File: config.mk
export PLATFORM = asap7
export DESIGN_NAME = load_store_unit
export DESIGN_NICKNAME = d
export VERILOG_FILES = /design/src/rtl/load_store_unit.sv
export SDC_FILE = /design/constraint.sdc
export NUM_CORES = 1
export LEC_CHECK = 0
export ABC_AREA = 1
export ABC_CLOCK_PERIOD_IN_PS = 290
export BUFFER_PORTS_ARGS = -buffer_cell BUFx2_ASAP7_75t_R
export CORE_UTILIZATION = 53
export CORNER = TC
export DETAILED_ROUTE_END_ITERATION = 10
export GPL_TIMING_DRIVEN = 0
export PLACE_DENSITY = 0.81
export SYNTH_ARGS = -nofsm -noshare
export SYNTH_HDL_FRONTEND = slang
export SYNTH_SLANG_ARGS = --single-unit
File: constraint.sdc
# times in ps, capacitances in fF
create_clock -name clk -period 290 [get_ports clk]
set_clock_uncertainty 20 [all_clocks]
set_input_delay 43.5 -clock clk [delete_from_list [all_inputs] [get_ports clk]]
set_output_delay 43.5 -clock clk [all_outputs]
set_load 2 [all_outputs]
File: src/rtl/load_store_unit.sv
// -----------------------------------------------------------------------------
// load_store_unit
//
// RV32I load/store unit in the execute/memory stage. Takes the ALU result as
// the effective address and rs2 as store data. Runs one request/grant/response
// transaction on the data-memory port per memory instruction, and stalls the
// core while that transaction is in flight.
//
// Ports
//   clk, rst_n      core clock (rising edge), asynchronous active-low reset
//   start           memory instruction present; held by the core until done
//   is_load         LB/LH/LW/LBU/LHU
//   is_store        SB/SH/SW
//   funct3          width/sign field of the instruction
//   addr            effective address
//   store_data      rs2 value
//   stall           start && not in the completion cycle (combinational)
//   done            one-cycle completion pulse
//   error           valid with done: misaligned/illegal access, no bus traffic
//   load_data       aligned and extended load result, held until next load
//   mem_req         registered request, held until mem_gnt
//   mem_we          1 = write
//   mem_addr        word-aligned address
//   mem_be          byte enables
//   mem_wdata       lane-replicated write data
//   mem_gnt         request accepted this cycle (only looked at in REQ)
//   mem_rvalid      read data valid (only looked at in WAIT)
//   mem_rdata       read word
// -----------------------------------------------------------------------------
module load_store_unit (
  input  logic        clk,
  input  logic        rst_n,
  input  logic        start,
  input  logic        is_load,
  input  logic        is_store,
  input  logic [2:0]  funct3,
  input  logic [31:0] addr,
  input  logic [31:0] store_data,
  output logic        stall,
  output logic        done,
  output logic        error,
  output logic [31:0] load_data,
  output logic        mem_req,
  output logic        mem_we,
  output logic [31:0] mem_addr,
  output logic [3:0]  mem_be,
  output logic [31:0] mem_wdata,
  input  logic        mem_gnt,
  input  logic        mem_rvalid,
  input  logic [31:0] mem_rdata
);

  typedef enum logic [1:0] {
    ST_IDLE = 2'd0,
    ST_REQ  = 2'd1,
    ST_WAIT = 2'd2,
    ST_DONE = 2'd3
  } state_t;

  // ---------------------------------------------------------------------------
  // Helper functions
  // ---------------------------------------------------------------------------

  // An access is legal when it is exactly one of load/store, uses a funct3
  // that exists for that direction, and is naturally aligned for its size.
  function automatic logic f_access_legal(
    input logic       ld,
    input logic       st,
    input logic [2:0] f3,
    input logic [1:0] off
  );
    logic f3_ok;
    logic aligned;
    case (f3)
      3'b000, 3'b001, 3'b010: f3_ok = 1'b1;
      3'b100, 3'b101:         f3_ok = ld;
      default:                f3_ok = 1'b0;
    endcase
    case (f3[1:0])
      2'b00:   aligned = 1'b1;
      2'b01:   aligned = ~off[0];
      2'b10:   aligned = (off == 2'b00);
      default: aligned = 1'b0;
    endcase
    return (ld != st) && f3_ok && aligned;
  endfunction

  // Byte enables for the accessed lanes; size is funct3[1:0].
  function automatic logic [3:0] f_byte_enable(
    input logic [1:0] size,
    input logic [1:0] off
  );
    logic [3:0] be;
    case (size)
      2'b00:   be = 4'b0001 << off;
      2'b01:   be = 4'b0011 << off;
      2'b10:   be = 4'b1111;
      default: be = 4'b0000;
    endcase
    return be;
  endfunction

  // Replicate the store value across all lanes so that whichever lanes the
  // byte enables select carry the right data without a barrel shifter.
  function automatic logic [31:0] f_lane_data(
    input logic [1:0]  size,
    input logic [31:0] data
  );
    logic [31:0] wd;
    case (size)
      2'b00:   wd = {4{data[7:0]}};
      2'b01:   wd = {2{data[15:0]}};
      2'b10:   wd = data;
      default: wd = 32'd0;
    endcase
    return wd;
  endfunction

  // Pick the addressed byte/half out of the read word and extend it.
  function automatic logic [31:0] f_extract_load(
    input logic [2:0]  f3,
    input logic [1:0]  off,
    input logic [31:0] rdata
  );
    logic [7:0]  b;
    logic [15:0] h;
    logic [31:0] res;
    case (off)
      2'd0:    b = rdata[7:0];
      2'd1:    b = rdata[15:8];
      2'd2:    b = rdata[23:16];
      2'd3:    b = rdata[31:24];
      default: b = rdata[7:0];
    endcase
    // Halfword legality guarantees off[0]==0, so only off[1] selects.
    if (off[1]) begin
      h = rdata[31:16];
    end else begin
      h = rdata[15:0];
    end
    case (f3)
      3'b000:  res = {{24{b[7]}}, b};
      3'b001:  res = {{16{h[15]}}, h};
      3'b010:  res = rdata;
      3'b100:  res = {24'd0, b};
      3'b101:  res = {16'd0, h};
      default: res = 32'd0;
    endcase
    return res;
  endfunction

  // ---------------------------------------------------------------------------
  // State and registered outputs
  // ---------------------------------------------------------------------------
  state_t      r_state;
  logic        r_is_load;
  logic [2:0]  r_funct3;
  logic [1:0]  r_offset;
  logic        r_done;
  logic        r_error;
  logic [31:0] r_load_data;
  logic        r_mem_req;
  logic        r_mem_we;
  logic [31:0] r_mem_addr;
  logic [3:0]  r_mem_be;
  logic [31:0] r_mem_wdata;

  logic        w_legal;

  // Legality of the instruction currently presented by the core.
  always_comb begin
    w_legal = f_access_legal(is_load, is_store, funct3, addr[1:0]);
  end

  // Stall drops in the completion cycle so the core can advance.
  always_comb begin
    stall = start && (r_state != ST_DONE);
  end

  // Transaction FSM with registered bus and result outputs.
  always_ff @(posedge clk or negedge rst_n) begin
    if (!rst_n) begin
      r_state     <= ST_IDLE;
      r_is_load   <= 1'b0;
      r_funct3    <= 3'd0;
      r_offset    <= 2'd0;
      r_done      <= 1'b0;
      r_error     <= 1'b0;
      r_load_data <= 32'd0;
      r_mem_req   <= 1'b0;
      r_mem_we    <= 1'b0;
      r_mem_addr  <= 32'd0;
      r_mem_be    <= 4'd0;
      r_mem_wdata <= 32'd0;
    end else begin
      // done/error are single-cycle; only the transition into DONE sets them.
      r_done  <= 1'b0;
      r_error <= 1'b0;
      case (r_state)
        ST_IDLE: begin
          if (start) begin
            r_is_load <= is_load;
            r_funct3  <= funct3;
            r_offset  <= addr[1:0];
            if (!w_legal) begin
              r_state <= ST_DONE;
              r_done  <= 1'b1;
              r_error <= 1'b1;
            end else begin
              r_state     <= ST_REQ;
              r_mem_req   <= 1'b1;
              r_mem_we    <= is_store;
              r_mem_addr  <= {addr[31:2], 2'b00};
              r_mem_be    <= f_byte_enable(funct3[1:0], addr[1:0]);
              r_mem_wdata <= f_lane_data(funct3[1:0], store_data);
            end
          end else begin
            r_state <= ST_IDLE;
          end
        end
        ST_REQ: begin
          if (mem_gnt) begin
            r_mem_req <= 1'b0;
            if (r_is_load) begin
              r_state <= ST_WAIT;
            end else begin
              r_state <= ST_DONE;
              r_done  <= 1'b1;
            end
          end else begin
            r_state <= ST_REQ;
          end
        end
        ST_WAIT: begin
          if (mem_rvalid) begin
            r_load_data <= f_extract_load(r_funct3, r_offset, mem_rdata);
            r_state     <= ST_DONE;
            r_done      <= 1'b1;
          end else begin
            r_state <= ST_WAIT;
          end
        end
        ST_DONE: begin
          // Always pass through IDLE, even if start is still high.
          r_state <= ST_IDLE;
        end
        default: begin
          r_state   <= ST_IDLE;
          r_mem_req <= 1'b0;
        end
      endcase
    end
  end

  assign done      = r_done;
  assign error     = r_error;
  assign load_data = r_load_data;
  assign mem_req   = r_mem_req;
  assign mem_we    = r_mem_we;
  assign mem_addr  = r_mem_addr;
  assign mem_be    = r_mem_be;
  assign mem_wdata = r_mem_wdata;

endmodule

# Yosys cells after proc, flatten, opt, wreduce, memory -nomap -nowiden
# Index checks and enable logic that the tools add are counted.
[op_classes] muxes=24 eq_ne=21 n_bitwise=1 reduce_logical=16 shifts=2
[op_table] cell="$pmux W32 S5" n=1
[op_table] cell="$pmux W32 S3" n=1
[op_table] cell="$pmux W8 S4" n=1
[op_table] cell="$mux W16" n=1
[op_table] cell="$eq A3 B3 Y1 const B" n=4
[op_table] cell="$pmux W4 S3" n=1
[op_table] cell="$mux W1" n=11
[op_table] cell="$eq A2 B2 Y1 const B" n=5
[op_table] cell="$logic_not A2 Y1" n=4
[op_table] cell="$ne A2 B2 Y1 const B" n=4
[op_table] cell="$pmux W2 S4" n=1
[op_table] cell="$eq A2 B1 Y1 const B" n=3
[op_table] cell="$eq A3 B1 Y1 const B" n=2
[op_table] cell="$eq A3 B2 Y1 const B" n=2
[op_table] cell="$logic_not A3 Y1" n=2
[op_table] cell="$mux W2" n=3
[op_table] cell="$pmux W1 S3" n=2
[op_table] cell="$pmux W1 S2" n=2
[op_table] cell="$reduce_and A2 Y1" n=2
[op_table] cell="$reduce_and A4 Y1" n=1
[op_table] cell="$shl A1 B2 Y4 const A" n=1
[op_table] cell="$shl A2 B2 Y4 const A" n=1
[op_table] cell="$logic_and A1 B1 Y1" n=3
[op_table] cell="$reduce_and A3 Y1" n=1
[op_table] cell="other kinds (5)" n=5
[word_totals] in_bits=106 ff_bits=110 elab_cells=76 out_inout_bits=105

# Longest topological paths before layout
# Gate-level depths: netlist of the first run.
[logic_depth] ltp_word=8 ltp_mapped=8 depth_no_buf=6

# Worst setup path after synthesis of the first run
# No wires, ideal clock.
[synth_timing] path_kind="register to register" start="register r_state[0]" end="register r_mem_addr[30] (netlist: mem_addr[30])" n_path_buf=3 setup_time_ps=21.6 setup_slack_ps=27.0 t_required_ps=248.4 arrival_ps=221.3 path_stages_with_launch=7 period_less_slack_ps=263.0 path_cell_list="DFFASRHQNx1 -> AND3x1 -> BUFx3 -> BUFx4f -> BUFx3 -> AOI21x1 -> NOR2x1"
[synth_between] elab_chain_cells=2
[synth_rtl] element="start, declared" line="155" rtl="state_t r_state;"
[synth_rtl] element="start signal, assigned" line="183" rtl="r_state <= ST_IDLE;"
[synth_rtl] element="start signal, assigned" line="206" rtl="r_state <= ST_DONE;"
[synth_rtl] element="start signal, assigned" line="210" rtl="r_state <= ST_REQ;"
[synth_rtl] element="$logic_not A2 Y1" line="199" rtl="case (r_state)"
[synth_rtl] element="$reduce_and A3 Y1 (no line)"
[synth_rtl] element="end signal, assigned" line="213" rtl="r_mem_addr <= {addr[31:2], 2'b00};"
[synth_rtl] element="end, declared" line="164" rtl="logic [31:0] r_mem_addr;"
# No other way between the ends.
# A chain may end at the register's enable or synchronous reset.

# Final worst setup path of the first run
[layout_timing] start="register r_state[1]" end="register r_load_data[14] (netlist: load_data[14])"
[layout_between] elab_chain_cells=2
[layout_rtl] element="$eq A2 B2 Y1" line="199"
[layout_rtl] element="$reduce_and A2 Y1 (no line)"
[layout_rtl] element="end signal, assigned" line="236" rtl="r_load_data <= f_extract_load(r_funct3, r_offset, mem_rdata);"
[layout_rtl] element="end, declared" line="161" rtl="logic [31:0] r_load_data;"
# No other way between the ends.

==> results of run 1 <==
==> per-stage QoR <==
stage                 util  hold WS [ps]  TNS [ps]  std cells  instance area, sq um
detailed placement  0.6634         37.18         0       1227                 127.3
finish              0.7342         2.782         0       1399                 140.8
floorplan                -         2.337         0        915                 108.4
CTS                 0.7336        0.2243         0       1398                 140.7
global placement    0.6594         37.15         0       1225                 126.5
global route        0.7342        0.6556   -0.1344       1399                 140.8
==> registers in the layout (all words and copies together) (netlist names), 2 cells and up <==
| signal | flops |
|---|---|
| r_state | 2 |
| r_offset | 2 |
| mem_wdata | 32 |
| r_funct3 | 3 |
| mem_addr | 30 |
| load_data | 32 |
| mem_be | 4 |
==> cells by family (layout without fill, tap and decap cells) <==
| kind of cell | count (synthesis) | in the layout |
|---|---|---|
| compound gates | 190 | 190 |
| xor+xnor | 1 | 1 |
| buf+inv | 207 | 589 |
| flops | 110 | 110 |
| other cells | 2 | 112 |
| simple gates | 295 | 295 |
==> cell usage in the layout, fill, tap and decap left out, types with 6 or more instances in the layout <==
cell type	n
AOI211x1_ASAP7_75t_R	8
BUFx3_ASAP7_75t_R	13
INVx1_ASAP7_75t_R	153
AOI21x1_ASAP7_75t_R	113
DFFASRHQNx1_ASAP7_75t_R	110
OAI21x1_ASAP7_75t_R	29
OR3x1_ASAP7_75t_R	17
NAND2x1_ASAP7_75t_R	34
AND4x1_ASAP7_75t_R	6
BUFx4_ASAP7_75t_R	9
BUFx6f_ASAP7_75t_R	11
BUFx2_ASAP7_75t_R	387
NOR2x1_ASAP7_75t_R	206
AO21x1_ASAP7_75t_R	27
NAND3x1_ASAP7_75t_R	11
AO22x1_ASAP7_75t_R	8
TIEHIx1_ASAP7_75t_R	110
NOR3x1_ASAP7_75t_R	6
==> worst max-delay path, delay by kind of cell, from the launching register on <==
family | cells | cell delay [ps]
DFF | 1 | 74
AOI/OAI and AO/OA | 2 | 43
buffers and inverters | 4 | 110
and+or+nand+nor | 1 | 28
==> timing repair <==
item,4_1_cts,5_1_grt
endpoints found under the hold margin,134,1
setup buffers,2,0
endpoints found under the setup margin,13,3
pin swaps,0,1
hold buffers,153,1
gates resized for setup,0,1
==> final cells by class <==
type,count,area share
Multi-Input combinational cell,486,0.3555
Sequential cell,110,0.2961
Timing Repair Buffer,366,0.1941
Inverter,157,0.04969
Tie cell,112,0.03478
Buffer,50,0.03354
Tap cell,102,0.02112
Clock buffer,12,0.01066
Clock inverter,4,0.004555
==> worst min path at each step <==
stage,start,to,slack (ps),cells past startpoint
after floorplan,rst_n,done,2,0
after global placement,mem_req,mem_req,37,1
after detailed placement,mem_req,mem_req,37,1
after CTS,store_data[29],mem_wdata[29],0.2,5
after global routing,mem_rdata[15],load_data[15],0.7,4
final,store_data[29],mem_wdata[29],3,5
==> routing by layer <==
metal / wire length (um) / share of wire
M4: 304 / 0.12
M5: 107 / 0.042
M3: 1284 / 0.51
M6: 0 / 0
M2: 822 / 0.33
M7: 0 / 0
==> report_power, final <==
| part | leakage, nW | internal [W] | total (W) | switching (W) |
|---|---|---|---|---|
| Clock | 2.46 | 0.000106 | 0.000265 | 0.000159 |
| Sequential | 19.8 | 0.000798 | 0.000873 | 0.0000754 |
| Combinational | 71.4 | 0.000595 | 0.00157 | 0.000974 |
==> metrics.sh, run 1 <==
WL_PER_CELL_UM=1.801
XOR_XNOR_PORTION_OF_THE_SYNTHESIZED_CELL_AREA=0.001549
WORST_SETUP_HOLD_PATH_CLK_SLEW_PS=32
FINALWIRELENGTH_MM=2.519
CRITICAL_PATH.ENDPOINT='load_data[14]'
FINALHOLDVIOLATIONS=0
HOLDCRITPATHCLASS='in -> reg'
REGTOREGSETUPSLACK_PS=6
AVGVIACOUNTPERCELL=6.084
SYNTH_COMB_AREA_LEADER='simple AND/OR/NAND/NOR gates'
DIEAREA_SQ_UM=255.3
INSERTEDDIODECOUNT=0
RUN_STATUS='finished clean'
SYNTHFLOPTYPE='DFFASRHQNx1_ASAP7_75t_R'
INITIALDRTVIOLATIONCOUNT=159
CRITICAL_SETUP_PATH_CLASS='reg -> reg'
PRECTSSETUPSLACK_PS=1.660
FIRST_GLOBAL_VIAS=8226
GP_CONGESTION=0.5957
GLOBAL_ROUTE_WIRE_LENGTH_BEFORE_REPAIR_MM=4.032
POST_SYNTH_INSTANCE_AREA_SQ_UM=103.5
MAX_CAP_VIOLATIONS=0
SHARE_OF_LAYOUT_CELLS_ABOVE_DRIVE_STRENGTH_1=0.3500
ROW_COUNT=51
GRT_UTIL_M3=0.2566
TRITONCTS_BUFFERS=9
CRIT_PATH_MAX_INCR_DELAY_PS=74
SYNTHCELLS=805
MAX-VDD-IR-DROP_mV=6.569
DIE-HEIGHT_UM=15.98
FILLER_CELL_COUNT=951
PLACEABLECOREAREA_SQ_UM=191.8
MULTIINPUTGATEAREA_SQ_UM=50.07
SETUP.WORST_PATH.START='r_state[1]'
POWER.STATIC_LEAKAGE_nW=93.59
SYNTH.MOST_COMMON_CELL='NOR2x1_ASAP7_75t_R'
YS_WARN_COUNT=1
ASYNC_S_R_FF_SHARE_SYNTH=1.000
CRIT_FANOUT=10
RELSLEWSLACK=0.5258
PATH_COMMON_CELL='BUFx3_ASAP7_75t_R'
TIMING.FINAL.MAX_SLEW_VIOLATIONS=0
SYNTHESIS.AREA_PER_INSTANCE_SQ_UM=0.1286
SYNTHDISTINCTLIBCELLS=32
SYNTHTOLAYOUTAREAGROWTH_PCT=36.02
SYNTH_TOP_CELLS_BY_COUNT='206 x NOR2x1_ASAP7_75t_R, 153 x INVx1_ASAP7_75t_R, 113 x AOI21x1_ASAP7_75t_R, 110 x DFFASRHQNx1_ASAP7_75t_R, 34 x NAND2x1_ASAP7_75t_R'
SETUP.WORST_PATH.END_CLASS='register'
TIGHTEST_SLEW_PS=151.7
INITIAL_CORE_UTILIZATION=0.5397
PNR_TOTAL_POWER_W=0.002707
DRT_PASS1_ITERATIONS=3
CP_CELL_SEQUENCE='INVx1 > AND3x1 > BUFx3 > INVx2 > BUFx3 > AOI211x1 > AOI21x1'
HPWLAFTERDP_MM=1.844
WORSTPATHARRIVAL_PS=327
POST_SYNTH_FA_HA_MAJ_AREA_FRACTION=0
USE_M2=0.2521
POSTSYNTHREGISTERBITS=110
CTSHTREEMAXLEVEL=3
TRACK_USAGE=0.1209
MAXCLOCKFREQUENCY_MHz=3525
GLOBALROUTEM4UTIL=0.04552
SETUP_REPAIR_AFTER_GLOBAL_ROUTING_MISSED_ITS_MARGIN='yes'
MAXIMUM_NUMBER_OF_PINS_ON_ONE_NET_BEFORE_GLOBAL_ROUTE_REPAIR=45
CTS_SINKS=110
SHARE_OF_THE_CYCLE_NEEDED_BY_THE_CRITICAL_PATH_AFTER_ROUTING=0.9783
FLOORPLAN.IO_PINS=211
NETLIST_TOP_CELLS_AREA='DFFASRHQNx1_ASAP7_75t_R 40%, NOR2x1_ASAP7_75t_R 17%, AOI21x1_ASAP7_75t_R 13%, INVx1_ASAP7_75t_R 6.5%, OAI21x1_ASAP7_75t_R 3.3%'
NETS=1398
CTS_TREE='built'
SYNTHDOMINANTAREACELLTYPE='DFFASRHQNx1_ASAP7_75t_R'
CLKLATENCYLATEPIN_PS=68
SYNTH.YOSYS.SEQ_AREA_SHARE=0.4027
GRT_MOST_USED_LAYER='M3'
ANT_NETS=0
YOSYSTOPAREACELLSHARE=0.4027
SETUP-VIOLATIONS-FINAL=0
WORST_R2R_PATH_DEPTH=7
CRIT-REG2REG-LAUNCH='r_state[1]'
PORTBUFFERS=208
POWER.DENSITY_CELL_AREA_nW_PER_UM2=19220
TIMING.FINAL.WS_SETUP_PS=6.285
SETUP.WORST_PATH.START_CLASS='register'
LAYOUT_MIN_CYCLE_TIME_PS=283.7
ROUTED-VIA-COUNT=8512
FLOORPLAN.DIE.WIDTH_UM=15.98
CRIT_PATH_SLOWEST_CELL='DFFASRHQNx1_ASAP7_75t_R'
SYNTHSIMPLEGATEAREAFRAC=0.2705
CRITICAL_PATH.REG2REG.ENDPOINT='load_data[14]'
CTS.PATH.MAX_BUFFERS=2
WORST-ENDPOINT-REQUIRED_PS=333
SYNTH_COMPOUND_AREA_FRAC=0.2115
ROOT_BUFFER='BUFx4_ASAP7_75t_R'
REMAINING_DRC_ERRORS=0
GRT_OVERFLOW=0
SEQCELLAREA_SQ_UM=41.70
(Power assumes the default switching activity.)
==> inputs of run 2 (changes only) <==
--- a/config.mk
+++ b/config.mk
@@ -8,11 +8,13 @@
 export ABC_AREA = 1
 export ABC_CLOCK_PERIOD_IN_PS = 290
 export BUFFER_PORTS_ARGS = -buffer_cell BUFx2_ASAP7_75t_R
-export CORE_UTILIZATION = 53
+export CELL_PAD_IN_SITES_DETAIL_PLACEMENT = 0
+export CELL_PAD_IN_SITES_GLOBAL_PLACEMENT = 1
+export CORE_UTILIZATION = 42
 export CORNER = TC
 export DETAILED_ROUTE_END_ITERATION = 10
 export GPL_TIMING_DRIVEN = 0
-export PLACE_DENSITY = 0.81
+export PLACE_DENSITY_LB_ADDON = 0.1
 export SYNTH_ARGS = -nofsm -noshare
 export SYNTH_HDL_FRONTEND = slang
 export SYNTH_SLANG_ARGS = --single-unit
==> run 2 against run 1 <==
  * Hold slack improved by 1.4 ps
  * Count of clock-buffer cells in the layout fell by 2
  * Core utilization fell by 15 points
  * Worst setup slack improved by 4.8 ps
  * Design area rose by 0.73%
  * Critical path type unchanged
==> metrics.sh, run 2 (synthesized netlist as in run 1, its figures left out) <==
CRIT_FANOUT=10  # unchanged
TRITONCTS_BUFFERS=9  # unchanged
MAX_CAP_VIOLATIONS=0  # unchanged
CRIT_PATH_SLOWEST_CELL='DFFASRHQNx1_ASAP7_75t_R'
CTS.PATH.MAX_BUFFERS=2  # unchanged
CTSHTREEMAXLEVEL=3  # unchanged
TRACK_USAGE=0.09857  # -0.02230
SYNTHTOLAYOUTAREAGROWTH_PCT=37.02
WL_PER_CELL_UM=1.791  # -0.55%
RUN_STATUS='finished clean'
POWER.STATIC_LEAKAGE_nW=94.54  # +1.0%
SHARE_OF_THE_CYCLE_NEEDED_BY_THE_CRITICAL_PATH_AFTER_ROUTING=0.9617  # -0.01660
POWER.DENSITY_CELL_AREA_nW_PER_UM2=18840  # -2.0%
MAX-VDD-IR-DROP_mV=5.932  # -9.7%
SETUP.WORST_PATH.START_CLASS='register'
ANT_NETS=0  # unchanged
NETS=1412  # +1.0%
LAYOUT_MIN_CYCLE_TIME_PS=278.9  # -4.814 ps
INITIAL_CORE_UTILIZATION=0.4296  # -0.1101
CLKLATENCYLATEPIN_PS=68  # about the same
WORST-ENDPOINT-REQUIRED_PS=322  # -11 ps
SHARE_OF_LAYOUT_CELLS_ABOVE_DRIVE_STRENGTH_1=0.3573  # +0.007213
WORST_SETUP_HOLD_PATH_CLK_SLEW_PS=32  # about the same
MAXCLOCKFREQUENCY_MHz=3586  # +1.7%
FLOORPLAN.DIE.WIDTH_UM=17.70  # +11%
GP_CONGESTION=0.5606  # -5.9%
WORSTPATHARRIVAL_PS=311  # -16 ps
GRT_OVERFLOW=0  # unchanged
PNR_TOTAL_POWER_W=0.002674  # -1.2%
FIRST_GLOBAL_VIAS=7945  # -3.4%
PORTBUFFERS=208  # unchanged
LAYOUTNONFILLERINSTCOUNT=1424  # +1.8%
FINALWIRELENGTH_MM=2.550  # +1.2%
HOLDCRITPATHCLASS='in -> reg'
AVGVIACOUNTPERCELL=5.853  # -3.8%
HOLD-WORST-SLACK_PS=4.197  # +1.415 ps
TIMING.FINAL.MAX_SLEW_VIOLATIONS=0  # unchanged
DIEAREA_SQ_UM=313.3  # +23%
ROUTED-VIA-COUNT=8335  # -2.1%
CTS_TREE='built'
CTS_SINKS=110  # unchanged
MAXIMUM_NUMBER_OF_PINS_ON_ONE_NET_BEFORE_GLOBAL_ROUTE_REPAIR=43  # -4.4%
SETUP_REPAIR_AFTER_GLOBAL_ROUTING_MISSED_ITS_MARGIN='no'
CP_NUM_BUF_INV=3  # -1
SETUP-VIOLATIONS-FINAL=0  # unchanged
HPWLAFTERDP_MM=1.947  # +5.6%
FLOORPLAN.IO_PINS=211  # unchanged
CP_CELL_SEQUENCE='AND3x1 > BUFx3 > NAND3x2 > BUFx6f > BUFx6f > NOR2x1 > NOR2x1'
CRITICAL_SETUP_PATH_CLASS='reg -> reg'
GLOBAL_ROUTE_WIRE_LENGTH_BEFORE_REPAIR_MM=4.044  # +0.30%
DIE-HEIGHT_UM=17.70  # +11%
REMAINING_DRC_ERRORS=0  # unchanged
PLACEABLECOREAREA_SQ_UM=241.0  # +26%
INITIALDRTVIOLATIONCOUNT=140  # -12%
TIGHTEST_SLEW_PS=141.9  # -9.810 ps
ROOT_BUFFER='BUFx4_ASAP7_75t_R'
MOSTFREQUENTLAYOUTCELLS='398 x BUFx2_ASAP7_75t_R, 206 x NOR2x1_ASAP7_75t_R, 152 x INVx1_ASAP7_75t_R'
POST_PLACEMENT_CELL_COUNT=1239  # +0.98%
FILLER_CELL_COUNT=1442  # +52%
FINALHOLDVIOLATIONS=0  # unchanged
INSERTEDDIODECOUNT=0  # unchanged
SETUP.WORST_PATH.END_CLASS='register'
RELSLEWSLACK=0.5565  # +0.03066
CRIT_FAMILY='buffers and inverters'
ROW_COUNT=57  # +12%
CRIT_PATH_MAX_INCR_DELAY_PS=73  # about the same
DRT_PASS1_ITERATIONS=4  # +1
LAYOUT.CELLS.MOST_COMMON='BUFx2_ASAP7_75t_R'
==> run 2: final timing paths <==
check / from / to / slack (ps) / cells after the start
worst max-delay path: r_state[1] / mem_addr[20] / 11 / 7
min in group asynchronous: rst_n / r_state[1] / 12 / 5
worst max register to register: r_state[1] / mem_addr[20] / 11 / 7
worst min-delay path: store_data[30] / mem_wdata[30] / 4 / 5
worst min register to register: mem_req / mem_req / 36 / 1
max in group asynchronous: rst_n / mem_addr[21] / 158 / 6
==> run 2: layout make-up <==
cell class / count / area, sq um / share of cell area
Inverter: 157 / 7.013 / 0.04943
Sequential cell: 110 / 41.70 / 0.2939
Tap cell: 114 / 3.324 / 0.02343
Timing Repair Buffer: 380 / 28.47 / 0.2007
Multi-Input combinational cell: 486 / 50.07 / 0.3529
Buffer: 50 / 4.768 / 0.03360
Clock inverter: 5 / 0.5103 / 0.003597
Clock buffer: 10 / 1.123 / 0.007913
Tie cell: 112 / 4.899 / 0.03453
==> run 2: what timing repair did <==
| action | 4_1_cts | 5_1_grt |
|---|---|---|
| setup endpoints to repair | 13 | 4 |
| setup buffers | 2 | 0 |
| gates resized for setup | 0 | 5 |
| hold buffers | 156 | 12 |
| endpoints found under the hold margin | 130 | 12 |
| gates cloned | 0 | 0 |
==> run 2: through the flow <==
stage	util	setup WS [ps]	setup TNS, ps	instance area [sq um]
6_report	0.5887	11.10	0	141.9
5_1_grt	0.5887	0.4101	0	141.9
4_1_cts	0.5847	7.128	0	140.9
3_5_place_dp	0.5300	-1.446	-2.770	127.7
3_3_place_gp	0.5263	-1.279	-2.725	126.8
2_1_floorplan	-	27.02	0	108.4
==> run 2: where the power goes <==
part	switching, W	total [W]	internal [W]	leakage [nW]
clock network	0.000161	0.000243	0.0000819	2.02
logic	0.000964	0.00156	0.000598	72.8
registers	0.0000712	0.000868	0.000797	19.8
total	0.00120	0.00267	0.00148	94.5
==> run 2: metal layers <==
layer	track usage	share of wire	routed length [um]
M2	0.2401	0.41	1042
M3	0.1828	0.46	1161
M4	0.03544	0.093	237
M5	0.02823	0.042	108
M6	0	0	0
M7	0	0	0
==> run 2: tightest hold or removal path: stages <==
cell                 delay, ps
BUFx2_ASAP7_75t_R           15
NAND2x1_ASAP7_75t_R         15
NAND3x1_ASAP7_75t_R         15
NOR2x1_ASAP7_75t_R          13
NOR2x1_ASAP7_75t_R          11
==> inputs of run 3 (changes only) <==
--- a/config.mk
+++ b/config.mk
@@ -6,11 +6,11 @@
 export NUM_CORES = 1
 export LEC_CHECK = 0
 export ABC_AREA = 1
-export ABC_CLOCK_PERIOD_IN_PS = 290
+export ABC_CLOCK_PERIOD_IN_PS = 340
 export BUFFER_PORTS_ARGS = -buffer_cell BUFx2_ASAP7_75t_R
 export CELL_PAD_IN_SITES_DETAIL_PLACEMENT = 0
 export CELL_PAD_IN_SITES_GLOBAL_PLACEMENT = 1
-export CORE_UTILIZATION = 42
+export CORE_UTILIZATION = 45
 export CORNER = TC
 export DETAILED_ROUTE_END_ITERATION = 10
 export GPL_TIMING_DRIVEN = 0
==> constraint.sdc (replaced) <==
# times in ps, capacitances in fF
create_clock -name clk -period 340 [get_ports clk]
set_clock_uncertainty 20 [all_clocks]
set_input_delay 51 -clock clk [delete_from_list [all_inputs] [get_ports clk]]
set_output_delay 51 -clock clk [all_outputs]
set_load 2 [all_outputs]
==> run 3 against run 2 <==
  * Count of clock-buffer cells in the layout grew 1
  * Global-route usage grew 0.54 points
  * Final cell count shrank 3.1%
  * Design area shrank 1.8%
  * Core utilization grew 3.2 points
==> metrics.sh, run 3 (synthesized netlist as in run 1, its figures left out) <==
TIMING.FINAL.WS_SETUP_PS=44.10  # +33.00 ps
GRT_OVERFLOW=0  # unchanged
SETUP_REPAIR_AFTER_GLOBAL_ROUTING_MISSED_ITS_MARGIN='no'
WORST_SETUP_HOLD_PATH_CLK_SLEW_PS=35  # +3 ps
HOLDPATHSTAGES=5  # unchanged
RELSLEWSLACK=0.6217  # +0.06527
WL_PER_CELL_UM=1.801  # +0.56%
FILLER_CELL_COUNT=1431  # -0.76%
WORST_R2R_PATH_DEPTH=7  # unchanged
DIE-HEIGHT_UM=17.17  # -3.0%
HPWLAFTERDP_MM=1.918  # -1.5%
CRIT_FAMILY='buffers and inverters'
DR_WL_M3_MM=1.207  # +4.0%
WORST_HOLD_STARTPOINT='store_data[28]'
CRITICAL_PATH.REG2REG.ENDPOINT='mem_wdata[3]'
ROOT_BUFFER='BUFx4_ASAP7_75t_R'
INITIAL_CORE_UTILIZATION=0.4612  # +0.03152
LAYOUT.CELLS.MOST_COMMON='BUFx2_ASAP7_75t_R'
FINALWIRELENGTH_MM=2.485  # -2.5%
NETS=1371  # -2.9%
SETUP_TOTAL_NEGATIVE_SLACK_PS=0  # unchanged
ANT_NETS=0  # unchanged
DESIGN_AREA_SQ_UM=139.3  # -1.8%
HOLDPATHEND='mem_wdata[28]'
MAX-VDD-IR-DROP_mV=4.933  # -17%
REGTOREGSETUPSLACK_PS=44  # +33 ps
CRIT-REG2REG-LAUNCH='r_state[0]'
CRIT_FANOUT=10  # unchanged
LAYOUT_MIN_CYCLE_TIME_PS=295.9  # +17.00 ps
PLACED_AREA_SQ_UM=127.6  # about the same
CLKLATENCYLATEPIN_PS=69  # about the same
FLOORPLAN.IO_PINS=211  # unchanged
AVGVIACOUNTPERCELL=5.965  # +1.9%
M2_LAYER_WIRELENGTH_IN_THE_FINAL_ROUTING_UM=958  # -8.1%
INITIALDRTVIOLATIONCOUNT=169  # +21%
ROW_COUNT=55  # -3.5%
CTSHTREEMAXLEVEL=3  # unchanged
POWER.DENSITY_CELL_AREA_nW_PER_UM2=16380  # -13%
REMAINING_DRC_ERRORS=0  # unchanged
SETUP.WORST_PATH.START='r_state[0]'
MOSTFREQUENTLAYOUTCELLS='362 x BUFx2_ASAP7_75t_R, 206 x NOR2x1_ASAP7_75t_R, 153 x INVx1_ASAP7_75t_R'
MAXIMUM_NUMBER_OF_PINS_ON_ONE_NET_BEFORE_GLOBAL_ROUTE_REPAIR=45  # +4.7%
TIGHTEST_SLEW_PS=121.0  # -20.89 ps
PRECTSSETUPSLACK_PS=45.26  # +46.70 ps
M4_WIRELENGTH_UM=210  # -11%
SETUP.WORST_PATH.END_CLASS='register'
SHARE_OF_LAYOUT_CELLS_ABOVE_DRIVE_STRENGTH_1=0.3362  # -0.02103
CP_CELL_SEQUENCE='AND3x1 > BUFx3 > NAND3x2 > BUFx6f > BUFx6f > NOR2x1 > NOR2x1'
GP_CONGESTION=0.5799  # +3.4%
RUN_STATUS='finished clean'
DRT_PASS1_ITERATIONS=4  # unchanged
TIMING.FINAL.MAX_SLEW_VIOLATIONS=0  # unchanged
SHARE_OF_THE_CYCLE_NEEDED_BY_THE_CRITICAL_PATH_AFTER_ROUTING=0.8703  # -0.09144
MAXCLOCKFREQUENCY_MHz=3380  # -5.7%
PORTBUFFERS=208  # unchanged
PLACEABLECOREAREA_SQ_UM=224.5  # -6.8%
WORSTPATHARRIVAL_PS=326  # +16 ps
INSERTEDDIODECOUNT=0  # unchanged
CTS_TREE='built'
CRIT_PATH_SLOWEST_CELL='DFFASRHQNx1_ASAP7_75t_R'
FINALHOLDVIOLATIONS=0  # unchanged
SETUP.WORST_PATH.START_CLASS='register'
CRITICAL_SETUP_PATH_CLASS='reg -> reg'
HOLD-WORST-SLACK_PS=2.263  # -1.934 ps
FLOORPLAN.DIE.WIDTH_UM=17.17  # -3.0%
WORST-ENDPOINT-REQUIRED_PS=370  # +49 ps
DIEAREA_SQ_UM=294.8  # -5.9%
HOLDCRITPATHCLASS='in -> reg'
FIRST_GLOBAL_VIAS=7966  # +0.26%
CP_NUM_BUF_INV=3  # unchanged
CTS.PATH.MAX_BUFFERS=2  # unchanged
CTS_SINKS=110  # unchanged
CRIT_PATH_MAX_INCR_DELAY_PS=84  # +10 ps
TRACK_USAGE=0.1040  # +0.005401
SYNTHTOLAYOUTAREAGROWTH_PCT=34.51
POWER.STATIC_LEAKAGE_nW=91.71  # -3.0%
SETUP-VIOLATIONS-FINAL=0  # unchanged
TRITONCTS_BUFFERS=9  # unchanged
ROUTED-VIA-COUNT=8232  # -1.2%
GLOBAL_ROUTE_WIRE_LENGTH_BEFORE_REPAIR_MM=3.974  # -1.7%
MAX_CAP_VIOLATIONS=0  # unchanged
CTS_SETUP_BUFFERS=0  # -2
==> run 3: power breakdown <==
group / internal [W] / leakage (nW) / switching (W) / total [W]
clock network: 0.0000797 / 2.35 / 0.000142 / 0.000222
registers: 0.000680 / 19.8 / 0.0000636 / 0.000744
logic: 0.000500 / 69.6 / 0.000816 / 0.00132
==> run 3: metal layers <==
layer,up-vias,share of wire,global-route usage
M1,3274,-,-
M2,4409,0.39,0.2337
M3,420,0.49,0.2100
M4,127,0.085,0.03358
M5,2,0.043,0.03120
M6,0,0,0
M7,-,0,0
==> run 3: worst max path at each step <==
stage | cells after the start | to | slack, ps
6_report | 7 | mem_wdata[3] | 44
5_1_grt | 6 | mem_wdata[3] | 34
4_1_cts | 7 | mem_addr[28] | 43
3_5_place_dp | 7 | mem_addr[28] | 45
3_3_place_gp | 7 | mem_addr[28] | 48
2_1_floorplan | 6 | mem_addr[30] | 77
==> run 3: worst min-delay path, cell delays in order <==
cell                 delay (ps)
BUFx2_ASAP7_75t_R            15
NAND2x1_ASAP7_75t_R          13
NAND3x1_ASAP7_75t_R          12
NOR2x1_ASAP7_75t_R           12
NOR2x1_ASAP7_75t_R           10
==> run 3: cell type report <==
cell class | instances | area (sq um) | area share
multi-input cells | 486 | 50.07 | 0.3595
flip-flops and latches | 110 | 41.70 | 0.2994
repair buffers | 339 | 25.46 | 0.1828
inverters | 157 | 6.998 | 0.05025
tie cells | 112 | 4.899 | 0.03517
plain buffers | 50 | 4.695 | 0.03371
well taps | 110 | 3.208 | 0.02303
clock buffers | 11 | 1.268 | 0.009107
clock inverters | 5 | 0.9914 | 0.007118
==> run 3: per-stage QoR <==
step	power, W	utilization	instances
2_1_floorplan	0.001707	-	915
3_3_place_gp	0.002047	0.5644	1233
3_5_place_dp	0.002058	0.5684	1235
4_1_cts	0.002299	0.6194	1377
5_1_grt	0.002383	0.6203	1380
6_report	0.002281	0.6203	1380
==> run 3: repair_timing <==
item	4_1_cts	5_1_grt
endpoints found under the hold margin	101	3
gates resized for setup	0	0
hold buffers	126	3
